===== config.mk =====
export PLATFORM = ihp-sg13g2
export DESIGN_NAME = reg_sipo_captura
export DESIGN_NICKNAME = d
export VERILOG_FILES = /design/src/rtl/sipo_pkg.sv /design/src/rtl/contador_bits.sv /design/src/rtl/reg_sipo_captura.sv
export SDC_FILE = /design/constraint.sdc
export NUM_CORES = 1
export LEC_CHECK = 0
export BUFFER_PORTS_ARGS = -buffer_cell sg13g2_buf_2
export CAP_MARGIN = 30
export CELL_PAD_IN_SITES_DETAIL_PLACEMENT = 0
export CELL_PAD_IN_SITES_GLOBAL_PLACEMENT = 2
export CORE_AREA = 18 18 81 84
export CTS_CLUSTER_SIZE = 5
export DETAILED_ROUTE_END_ITERATION = 10
export DIE_AREA = 0 0 99 102
export PLACE_DENSITY = 0.62
export RECOVER_POWER = 100
export SYNTH_ARGS = -nofsm -noshare
export SYNTH_HDL_FRONTEND = slang
export SYNTH_HIERARCHICAL = 1
export SYNTH_SLANG_ARGS = --single-unit

===== constraint.sdc =====
create_clock -name reloj -period 2.6 [get_ports reloj]
set_input_delay 0.26 -clock reloj [delete_from_list [all_inputs] [get_ports reloj]]
set_output_delay 0.26 -clock reloj [all_outputs]
set_load 0.01 [all_outputs]

===== src/rtl/sipo_pkg.sv =====
// Shared types and sizing helpers for the serial-to-word capture stage.
// No logic; no latency. Build option SIPO_PARIDAD_EN appends an even-parity bit to each word.
// Backpressure: not applicable.
package sipo_pkg;

    typedef enum logic {
        RECIBE  = 1'b0,
        ENTREGA = 1'b1
    } estado_t;

`ifdef SIPO_PARIDAD_EN
    localparam int BITS_EXTRA = 1;
`else
    localparam int BITS_EXTRA = 0;
`endif

    function automatic int ancho_contador(input int n);
        return $clog2(n + 1);
    endfunction

    // Serial bits that make up one word on the link, parity included when enabled.
    function automatic int bits_por_palabra(input int n);
        return n + BITS_EXTRA;
    endfunction

endpackage


===== src/rtl/contador_bits.sv =====
// Modulo-M up-counter with synchronous clear and count enable; flags the last count.
// Latency: count updates on the enabled edge; the terminal flag is combinational from the count.
// Backpressure: none; holds its value while the enable is low.
module contador_bits #(
    parameter int M = 4,
    parameter int W = $clog2(M + 1)
) (
    input  logic         reloj,
    input  logic         borrar,
    input  logic         habilitar,
    output logic [W-1:0] cuenta,
    output logic         terminal
);

    assign terminal = (cuenta == W'(M - 1));

    always_ff @(posedge reloj) begin
        if (borrar) begin
            cuenta <= '0;
        end else if (habilitar) begin
            cuenta <= terminal ? '0 : cuenta + W'(1);
        end
    end

endmodule


===== src/rtl/reg_sipo_captura.sv =====
// Serial-in/parallel-out capture: shifts N bits MSB first, then offers the word with valid/ready.
// Latency: palabra_valida rises 1 clock after the last serial bit; build option SIPO_PARIDAD_EN adds a parity bit and error flag.
// Backpressure: listo_serie drops while a word waits, so serial bits stall until listo_sig takes it.
module reg_sipo_captura
    import sipo_pkg::*;
#(
    parameter int N = 4
) (
    input  logic         reloj,
    input  logic         reset_despeje,
    input  logic         bit_valido,
    input  logic         dato_serie,
    output logic         listo_serie,
    output logic [N-1:0] palabra,
    output logic         palabra_valida,
    input  logic         listo_sig,
    output logic         error_paridad
);

    localparam int CW               = ancho_contador(N);
    localparam int BITS_POR_PALABRA = bits_por_palabra(N);

    estado_t        estado, estado_sig;
    logic           acepta;
    logic           ultimo;
    logic [CW-1:0]  cuenta;
    logic [N-1:0]   sr;

    assign acepta = (estado == RECIBE) && bit_valido;

    contador_bits #(
        .M (BITS_POR_PALABRA),
        .W (CW)
    ) u_contador (
        .reloj     (reloj),
        .borrar    (reset_despeje),
        .habilitar (acepta),
        .cuenta    (cuenta),
        .terminal  (ultimo)
    );

    always_ff @(posedge reloj) begin
        if (reset_despeje) begin
            estado <= RECIBE;
        end else begin
            estado <= estado_sig;
        end
    end

    // Handshake outputs decode only the registered state, never the inputs.
    always_comb begin
        estado_sig     = estado;
        listo_serie    = 1'b0;
        palabra_valida = 1'b0;
        case (estado)
            RECIBE: begin
                listo_serie = 1'b1;
                if (acepta && ultimo) begin
                    estado_sig = ENTREGA;
                end
            end
            ENTREGA: begin
                palabra_valida = 1'b1;
                if (listo_sig) begin
                    estado_sig = RECIBE;
                end
            end
            default: estado_sig = RECIBE;
        endcase
    end

    always_ff @(posedge reloj) begin
        if (reset_despeje) begin
            sr      <= '0;
            palabra <= '0;
        end else if (acepta) begin
            sr <= {sr[N-2:0], dato_serie};
            if (ultimo) begin
`ifdef SIPO_PARIDAD_EN
                // The final bit is parity, so the data word is already complete in sr.
                palabra <= sr;
`else
                palabra <= {sr[N-2:0], dato_serie};
`endif
            end
        end
    end

`ifdef SIPO_PARIDAD_EN
    logic error_q;

    always_ff @(posedge reloj) begin
        if (reset_despeje) begin
            error_q <= 1'b0;
        end else if (acepta && ultimo) begin
            error_q <= (^sr) ^ dato_serie;
        end
    end

    assign error_paridad = error_q;
`else
    assign error_paridad = 1'b0;
`endif

    a_cuenta_en_rango : assert property (@(posedge reloj) disable iff (reset_despeje)
        cuenta < CW'(BITS_POR_PALABRA));

endmodule


* After elaboration in Yosys (flattened, before gate mapping) *
Index checks and enable logic that the tools add are counted.

operators by class
  eq/ne operators = 1
  add/subtract/negate cells = 1
  reduce and logical (&&, ||, !) cells = 3
  multiplexer cells = 6
  bitwise logic cells = 1

operators by type and width
  kind                   count
  $mux W1                4
  $add A3 B1 Y3 const B  1
  $eq A3 B2 Y1 const B   1
  $mux W3                1
  $logic_and A1 B1 Y1    2
  $pmux W1 S2            1
  $reduce_and A2 Y1      1
  $not A1 Y1             1

storage, ports and cells
  logic and storage cells = 16
  input port bits = 5
  output and inout bits = 7
  bits in registers = 11

* Longest topological paths before layout *
Gate-level depths: netlist (run 1).

  depth after elaboration = 5
  mapped depth = 5
  depth with buffers taken out = 5

* Modules after synthesis *
The synthesis (run 1) kept the hierarchy.

by module, submodules not included
  module            area an instance (µm²)  sequential area each (µm²)  cells each  times used
  reg_sipo_captura  647.7                   391.9                       38          1
  contador_bits     263.1                   147.0                       15          1

* Least setup slack after synthesis (run 1) *
No wires, ideal clock.

  kind = flip-flop to flip-flop
  from = register u_contador.cuenta[0]
  to = register palabra[0]
  path buffers = 0
  library setup time = 0.123 ns
  path slack = 1.778 ns
  arrival time = 0.699 ns
  clock period less this slack = 0.822 ns
  cell stages (with the launch flop) = 6
  required time = 2.477 ns
  path through = dfrbpq_1 nand2_1 nor2_1 nand3b_1 nand2_1 a21oi_1

on the way
  word-level cells in the longest chain between the ends = 2

RTL lines
  element                             line                    RTL
  start, declared                     contador_bits.sv:11     output logic [W-1:0] cuenta,
  start signal, assigned              contador_bits.sv:21     cuenta <= terminal ? '0 : cuenta + W'(1);
  $eq A3 B2 Y1                        contador_bits.sv:15     assign terminal = (cuenta == W'(M - 1));
  net ultimo                          reg_sipo_captura.sv:25  logic ultimo;
  $reduce_and A2 Y1 (no source line)  n/a
  end signal, assigned                reg_sipo_captura.sv:83  palabra <= {sr[N-2:0], dato_serie};
  end, declared                       reg_sipo_captura.sv:14  output logic [N-1:0] palabra,

The timed path passes the listed nets, and every way through them passes these cells.
A chain may end at the register's enable or synchronous reset.

* Final worst setup path (run 1) *
  from = register u_contador.cuenta[0]
  to = register palabra[3]

The elaborated chain is that of the path after synthesis.

==> reports/results.tsv, run 1 <==
metric	value	unit
Clock H-tree levels	1	
DR pass1 iterations	4	
Setup violations, final	0	
Worst Path Required	2.65	ns
MaxCap Viol Count	0	
GRT Total Usage	0.0228	
Setup TNS	0	ns
routed len/inst	18.4	um
critical path arrival	1.03	ns
post-synthesis cell count	53	
Power Total	0.309	mW
Fin. Hold Viols	0	
CTS-repair resized insts	0	
post-route antenna net violation count	0	
Leakage Power	181	nW
Max VDD drop	908	uV
fin crit period	0.984	ns
GP Congestion	0.451	
CTS clock-pin slew for the worst setup and hold paths	0.07	ns
Achievable Freq	1020	MHz
vias per cell	5.09	
kind of end point of the critical path	flop	
Final Net Count	83	
worst-path fanout max	5	
grt Metal2 use	0.0597	
# diodes	0	
Yosys top cell area share	0.592	
Util after Layout	0.270	
#FFs+latches synth	11	
most common cell after layout, fill and taps aside	nand2_1	
max-fanout violation count	0	
Setup crit start kind	flop	
fin area	1080	um2
Clk Latency, worst-skew pair	0.17	ns
yosys warns	4	
kind of critical path	reg -> reg	
Placed Area	1070	um2
worst hold path class	in -> reg	
Metal4 global-route usage	0	
DPL Wire Length	1140	um
crit share post-route	0.379	
Die Ht	102	um
Yosys cell types	18	
# clock sinks	11	
Avg Cell Area, Syn	17.2	um2
share of cells above drive strength 1	0.0909	
Final Non-Filler Cells	77	
vias in the first global route	393	
top cells by area, synth	dfrbpq_1 (59%), nand2_1 (8.8%), a21oi_1 (8.0%), nand3_1 (5.0%), nor2_1 (2.4%)	
# IOs	12	
GR Layer Usage Metal3	0.0342	
most used routing layer	Metal2	
RSZ-0062 raised after global routing	no	
first-pass GRT wire length	2290	um
Netlist Area Pre-Place	911	um2
core area	4010	um2
clock skew	0.00419	ns
tap cells	0	
clock tree buffer depth	2	
Row Count	17	
Synth-to-Final Area Change	18.7	%
pwr dens	286	nW/um2
Post-Route WL	1420	um
CTS tree	done	
die width	99	um
setup bufs post-CTS	0	
total CTS buffers	3	
largest net degree at the start of global routing	8	
Worst slew margin	0.912	
dominant synthesized flop cell	dfrbpq_1	
DR iter-0 viols	37	
hold_buf cts	0	
root buffer cell	buf_2	
initial antenna violation count	0	
GRT Residual Overflow	0	
highest-count cells in the layout ignoring fill and taps	nand2_1 (12), dfrbpq_1 (11), tiehi (11)	
IO buf count	10	
status	finished clean	
Worst-Margin Slew	0.222	ns
drc violations	0	
placed insts	73	
sequential share of the synthesized area	0.592	
area leader, netlist	dfrbpq_1	
Initial Util	0.227	
die area	10100	um2
DR vias	392	
Slew Limit Fails	0	
[stage by stage]
step / setup slack (ns) / hold WS [ns]
floorplan: 1.78 / 0.271
global placement: 1.61 / 0.287
detailed placement: 1.60 / 0.290
CTS: 1.58 / 0.244
global route: 1.45 / 0.244
finish: 1.62 / 0.244
[metal layers]
layer | up-vias | wire [um]
Metal1 | 216 | -
Metal2 | 170 | 803
Metal3 | 6 | 601
Metal4 | 0 | 15
Metal5 | - | 0
[path summary, 6_finish.rpt]
kind	start	endpoint	slack [ns]	depth (start not counted)
setup / recovery	u_contador/cuenta[0]$_SDFFE_PP0P_	palabra[3]$_SDFFE_PP0P_	1.62	5
hold / removal	reset_despeje	sr[0]$_SDFFE_PP0P_	0.24	2
setup reg to reg	u_contador/cuenta[0]$_SDFFE_PP0P_	palabra[3]$_SDFFE_PP0P_	1.62	5
hold reg to reg	palabra[1]$_SDFFE_PP0P_	palabra[1]$_SDFFE_PP0P_	0.30	2
[synthesized netlist by cell type, types with 2 or more instances]
| library cell | n |
|---|---|
| a21oi_1 | 8 |
| dfrbpq_1 | 11 |
| nand2_1 | 11 |
| nand3_1 | 5 |
| nor2_1 | 3 |
| nor2b_1 | 2 |
| tiehi | 2 |
[worst max-delay path, stage by stage (launching register included)]
cell      delay [ns]
dfrbpq_1        0.23
nand2_1         0.06
nor2_1          0.17
nand3b_1        0.26
nand2_1         0.09
a21oi_1         0.07
[report_power, final]
part | internal (mW) | switching [mW] | total, mW
combinational | 0.00610 | 0.00880 | 0.0149
sequential | 0.233 | 0.00248 | 0.235
clock | 0.0242 | 0.0347 | 0.0591
total | 0.263 | 0.0460 | 0.309
[sequential cells by signal, summed over array words and instances, names as in the netlist]
register	count
u_contador/cuenta	3
palabra	4
estado	1
sr	3
[cell type report]
type | count | area (um2)
inverter | 2 | 10.9
clock inverter | 1 | 5.44
timing repair buffer | 12 | 94.3
clock buffer | 3 | 27.2
multi-input combinational | 36 | 318
fill | 299 | 2930
sequential | 11 | 539
tie | 12 | 87.1
[cell families after synthesis]
kind of cell / count (synthesis) / synth area share
simple gates: 26 / 0.243
xor+xnor: 1 / 0.0159
buf+inv: 3 / 0.0259
flops: 11 / 0.592
mux: 1 / 0.0199
compound gates: 8 / 0.0797
other cells: 3 / 0.0239
Note: power is estimated with default switching activity, not from simulation.
==> inputs of run 2 (changes only) <==
Settings changed: PLACE_DENSITY 0.62 to 0.64.
Clock period 2.6 ns to 0.9 ns, I/O delays scaled along.
==> run 2 against run 1 <==
  * Die area unchanged
  * Sequential power increased to 2.9 times the previous value
  * Critical endpoint is now palabra[0]$_SDFFE_PP0P_
  * Largest power group unchanged
  * Largest cell class unchanged
  * First-iteration DRC count decreased by 27%
  * Clock power increased to 2.9 times the previous value
==> reports/results.tsv, run 2 (synthesis gave the netlist of run 1 again) <==
metric	value	unit
status	finished clean	
Sequential Area	541	um2
Largest regs	palabra: 4 flops, sr: 3 flops, u_contador/cuenta: 3 flops	
post-route antenna net violation count	0	
GRT Total Usage	0.0233	
Worst path max stage delay	0.21	ns
kind of end point of the critical path	flop	
RSZ-0062 raised after global routing	no	
Setup violations, final	0	
kind of critical path	reg -> reg	
Slew Limit Fails	0	
first-pass GRT wire length	2460	um
tap cells	0	
root buffer cell	buf_2	
Row Count	17	
most common cell after layout, fill and taps aside	nand2_1	
Worst-Margin Slew	0.149	ns
worst-path fanout max	7	
DR iter-0 viols	27	
CP max stage cell	dfrbpq_2	
fillers	291	
Post-Route WL	1470	um
GRT Residual Overflow	0	
Leakage Power	179	nW
Largest register FFs	4	
Achievable Freq	1270	MHz
vias per cell	4.67	
Setup crit start kind	flop	
die area	10100	um2
CTS tree	done	
total CTS buffers	3	
share of cells above drive strength 1	0.160	
hold_buf cts	0	
DPL Wire Length	1170	um
Synth-to-Final Area Change	24.5	%
Metal3 WL	588	um
Setup TNS	0	ns
wl on Metal2	865	um
Worst Path Required	0.94	ns
# IOs	12	
routed len/inst	18.1	um
fin area	1130	um2
critical path arrival	0.83	ns
Placed Area	1090	um2
core area	4010	um2
crit share post-route	0.877	
# clock sinks	11	
largest net degree at the start of global routing	9	
DR pass1 iterations	4	
GP Congestion	0.454	
clock skew	0.00420	ns
DR vias	378	
clock tree buffer depth	2	
worst hold path class	in -> reg	
max-fanout violation count	0	
Worst slew margin	0.941	
critical path, cell by cell	nand2b_2 -> inv_4 -> buf_1 -> nand3_1 -> a21oi_1	
Clock H-tree levels	1	
MaxCap Viol Count	0	
Final Net Count	87	
vias in the first global route	422	
CTS clock-pin slew for the worst setup and hold paths	0.07	ns
initial antenna violation count	0	
Biggest register	palabra	
routed wl Metal4	11	um
Clk Latency, worst-skew pair	0.16	ns
# diodes	0	
highest-count cells in the layout ignoring fill and taps	nand2_1 (12), tiehi (11), dfrbpq_1 (10)	
Fin. Hold Viols	0	
pwr dens	793	nW/um2
Max VDD drop	3170	uV
drc violations	0	
Initial Util	0.227	
Multi-input gate area	323	um2
fin crit period	0.789	ns
die width	99	um
Die Ht	102	um
IO buf count	10	
-- run 2: cell types whose count changed in the layout (fill, tap and decap cells not counted) --
cell	delta
buf_2	+2
buf_1	+1
buf_4	+1
dfrbpq_1	-1
dfrbpq_2	+1
inv_1	-1
inv_4	+1
nand2b_1	-1
nand2b_2	+1
-- run 2: power breakdown --
part           internal (mW)  switching [mW]
sequential             0.672         0.00517
combinational         0.0218          0.0292
clock                 0.0700           0.100
total                  0.764           0.135
-- run 2: what timing repair did --
action                     4_1_cts  5_1_grt
setup endpoints to repair        0        6
hold endpoints to repair         0        0
gates resized for setup          0        2
setup buffers                    0        2
-- run 2: layout make-up --
class	instances	area share
Multi-Input combinational cell	36	0.285
Timing Repair Buffer	16	0.118
Clock inverter	1	0.00480
Sequential cell	11	0.477
Tie cell	12	0.0768
Clock buffer	3	0.0240
Inverter	2	0.0144
-- run 2: worst paths after layout --
check | startpoint | end | slack [ns] | depth (start not counted)
worst min-delay path | reset_despeje | u_contador/cuenta[0]$_SDFFE_PP0P_ | 0.07 | 2
worst max-delay path | estado$_SDFF_PP0_ | palabra[0]$_SDFFE_PP0P_ | 0.11 | 5
worst min register to register | palabra[0]$_SDFFE_PP0P_ | palabra[0]$_SDFFE_PP0P_ | 0.31 | 2
worst max register to register | estado$_SDFF_PP0_ | palabra[0]$_SDFFE_PP0P_ | 0.11 | 5
-- run 2: critical path: cells and delay by family (launching register included) --
kind / cells / cell delay [ns]
AND/OR/NAND/NOR: 2 / 0.24
flip-flops: 1 / 0.21
AO/OA/AOI/OAI: 1 / 0.07
buffers and inverters: 2 / 0.15
-- run 2: routing by layer --
layer | vias to the layer above | GRT usage | share of wire
Metal2 | 154 | 0.0606 | 0.59
Metal4 | 0 | 0 | 0.0075
Metal1 | 222 | - | -
Metal3 | 2 | 0.0349 | 0.40
Metal5 | - | 0 | 0
-- run 2: stage by stage --
| stage | std cells | hold slack (ns) | utilization | power, mW | setup WS, ns |
|---|---|---|---|---|---|
| 6_report | 81 | 0.0654 | 0.283 | 0.899 | 0.111 |
| 5_1_grt | 81 | 0.0642 | 0.283 | 0.939 | 0.00662 |
| 4_1_cts | 79 | 0.0576 | 0.280 | 0.910 | 0.0497 |
| 3_5_place_dp | 75 | 0.247 | 0.271 | 0.741 | 0.0749 |
| 3_3_place_gp | 75 | 0.248 | 0.271 | 0.741 | 0.0627 |
| 2_1_floorplan | 62 | 0.143 | - | 0.720 | 0.0782 |
==> inputs of run 3 (changes only) <==
Settings changed: ABC_AREA set to 1, PLACE_DENSITY 0.64 to 0.68, SETUP_SLACK_MARGIN set to 0.4.
==> run 3 against run 2 <==
  * Register-to-register slack better by 0.02 ns
  * Clock skew is 0.0031 ns lower
  * Total power grew 4.1%
  * Sequential share of layout area fell by 6.5 points
  * Largest power group unchanged
  * Sequential power grew 0.7%
  * Clock-buffer cell count unchanged
  * Cell count increased by 22%
==> reports/results.tsv, run 3 <==
metric	value	unit
Final Non-Filler Cells	99	
kind of end point of the critical path	flop	
worst hold path class	in -> reg	
Clk pwr share	0.194	
crit share post-route	0.852	
Fin. Hold Viols	0	
Die Ht	102	um
core area	4010	um2
critical path arrival	0.82	ns
Biggest register	palabra	
IO buf count	10	
Psw	0.157	mW
Yosys top cell area share	0.556	
Worst Path Required	0.96	ns
total CTS buffers	3	
DR iter-0 viols	10	
Metal3 WL	550	um
Worst slew margin	0.952	
most common cell after layout, fill and taps aside	buf_1	
vias per cell	4.27	
Yosys cell types	17	
compound-cell area share of the yosys netlist	0.0468	
Initial Util	0.242	
hold_buf cts	0	
Leakage Power	171	nW
reg2reg start	u_contador/cuenta[0]$_SDFFE_PP0P_	
Switching Share	0.167	
Clock H-tree levels	1	
first-pass GRT wire length	2570	um
clock skew	0.00111	ns
#FFs+latches synth	11	
highest-count cells in the layout ignoring fill and taps	buf_1 (17), tiehi (11), dfrbpq_1 (10)	
Pint	0.780	mW
# IOs	12	
CP max stage cell	dfrbpq_1	
tap cells	0	
Comb pwr share	0.076	
GRT Total Usage	0.0239	
RSZ-0062 raised after global routing	yes	
Worst setup startpoint	u_contador/cuenta[0]$_SDFFE_PP0P_	
worst reg2reg path depth	6	
area leader, netlist	dfrbpq_1	
Largest register FFs	4	
max-fanout violation count	0	
initial antenna violation count	0	
DPL Wire Length	1170	um
status	finished clean	
flop2flop setup slack	0.13	ns
# clock sinks	11	
most instantiated cells after synthesis	dfrbpq_1 (11), nand2_1 (9), nor2_1 (9), inv_1 (8)	
sequential share of the synthesized area	0.556	
worst-path fanout max	7	
most common cell in the synthesized netlist	dfrbpq_1	
Largest regs	palabra: 4 flops, sr: 3 flops, u_contador/cuenta: 3 flops	
vias in the first global route	440	
placed insts	83	
GP Congestion	0.436	
Power Total	0.936	mW
fillers	283	
Simple-Gate Fraction of Synth Area	0.311	
Setup violations, final	0	
yosys warns	4	
critical path, cell by cell	nand2_2 -> nor2_1 -> nand3_1 -> buf_4 -> nand2b_1 -> nor2b_2	
Max VDD drop	3920	uV
Multi-input gate area	370	um2
fin crit period	0.767	ns
clock tree buffer depth	2	
routed len/inst	15.5	um
xor/xnor share of the synthesized area	0	
wl on Metal2	980	um
Post-Route WL	1540	um
DR vias	423	
Netlist Area Pre-Place	969	um2
Setup crit start kind	flop	
largest net degree at the start of global routing	8	
part of the power in registers	0.729	
Reg-to-Reg End	palabra[0]$_SDFFE_PP0P_	
Final Net Count	105	
CTS clock-pin slew for the worst setup and hold paths	0.07	ns
MaxCap Viol Count	0	
# diodes	0	
CP Capture Point	palabra[0]$_SDFFE_PP0P_	
root buffer cell	buf_2	
Sequential Area	541	um2
die area	10100	um2
Worst path max stage delay	0.21	ns
Worst-Margin Slew	0.120	ns
pwr dens	714	nW/um2
Util after Layout	0.327	
routed wl Metal4	5	um
main combinational cell family by area after synthesis	simple AND/OR/NAND/NOR gates	
die width	99	um
post-route antenna net violation count	0	
DR pass1 iterations	2	
Avg Cell Area, Syn	15.4	um2
GRT Residual Overflow	0	
CTS tree	done	
Clk Latency, worst-skew pair	0.17	ns
post-synthesis cell count	63	
Slew Limit Fails	0	
Row Count	17	
Synth-to-Final Area Change	35.4	%
kind of critical path	reg -> reg	
share of cells above drive strength 1	0.273	
post-synthesis mux area share	0	
dominant synthesized flop cell	dfrbpq_1	
Setup TNS	0	ns
drc violations	0	
Achievable Freq	1300	MHz
top cells by area, synth	dfrbpq_1 (56%), nand2_1 (6.7%), nor2_1 (6.7%), nor2b_2 (5.2%), inv_1 (4.5%)	
run 3: cell types whose count changed after synthesis, sizes merged, moves of 2 or more:
cell,previous run,this run
nor2b,2,5
o21ai,0,3
nand2b,2,4
nor2,3,10
inv,2,9
a21oi,8,2
run 3: cell type report:
type,count,share of cell area
clock buffers,3,0.0207
tie cells,12,0.0664
multi-input cells,39,0.282
clock inverters,1,0.00415
flip-flops and latches,11,0.412
repair buffers,24,0.169
inverters,9,0.0456
run 3: worst min path at each step:
stage                     cells after the start                 end           from  slack [ns]
after detailed placement                      2  sr[2]$_SDFFE_PP0P_  reset_despeje        0.25
after global placement                        2  sr[2]$_SDFFE_PP0P_  reset_despeje        0.26
after floorplan                               1   estado$_SDFF_PP0_  reset_despeje        0.14
final                                         2   estado$_SDFF_PP0_  reset_despeje        0.07
after global routing                          2   estado$_SDFF_PP0_  reset_despeje        0.06
after CTS                                     2   estado$_SDFF_PP0_  reset_despeje        0.07
run 3: cells by family (layout without fill, tap and decap cells):
group,after synthesis,after routing
other cells,3,12
buf+inv,10,37
flops,11,11
compound gates,5,5
simple gates,34,34
run 3: timing repair:
item	in CTS	in global routing
endpoints found under the hold margin	0	0
cloned	0	0
setup endpoints to repair	17	17
setup buffers	10	2
pin swaps	6	4
gates resized for setup	8	5
run 3: routing by layer:
layer   vias to the layer above  GRT usage  share of wire
Metal1                      258          -              -
Metal5                        -          0              0
Metal3                        2     0.0334           0.36
Metal2                      163     0.0654           0.64
Metal4                        0          0         0.0033
run 3: power groups by stage:
stage / clock network (mW) / logic (mW) / registers (mW)
3_5_place_dp: 0 / 0.0605 / 0.699
2_1_floorplan: 0 / 0.0424 / 0.698
4_1_cts: 0.188 / 0.0797 / 0.684
3_3_place_gp: 0 / 0.0609 / 0.699
5_1_grt: 0.209 / 0.0817 / 0.682
6_report: 0.182 / 0.0716 / 0.683
run 3: critical path, delay by kind of cell (launching register included):
family,cells,cell delay (ns)
buffers and inverters,1,0.11
and+or+nand+nor,5,0.34
DFF,1,0.21
run 3: per-stage QoR:
step	setup slack (ns)	hold slack [ns]	cell area, um2
finish	0.133	0.0655	1310
global route	0.0580	0.0618	1310
CTS	0.141	0.0665	1320
detailed placement	0.0705	0.251	1160
global placement	0.0601	0.256	1160
floorplan	0.117	0.143	1060
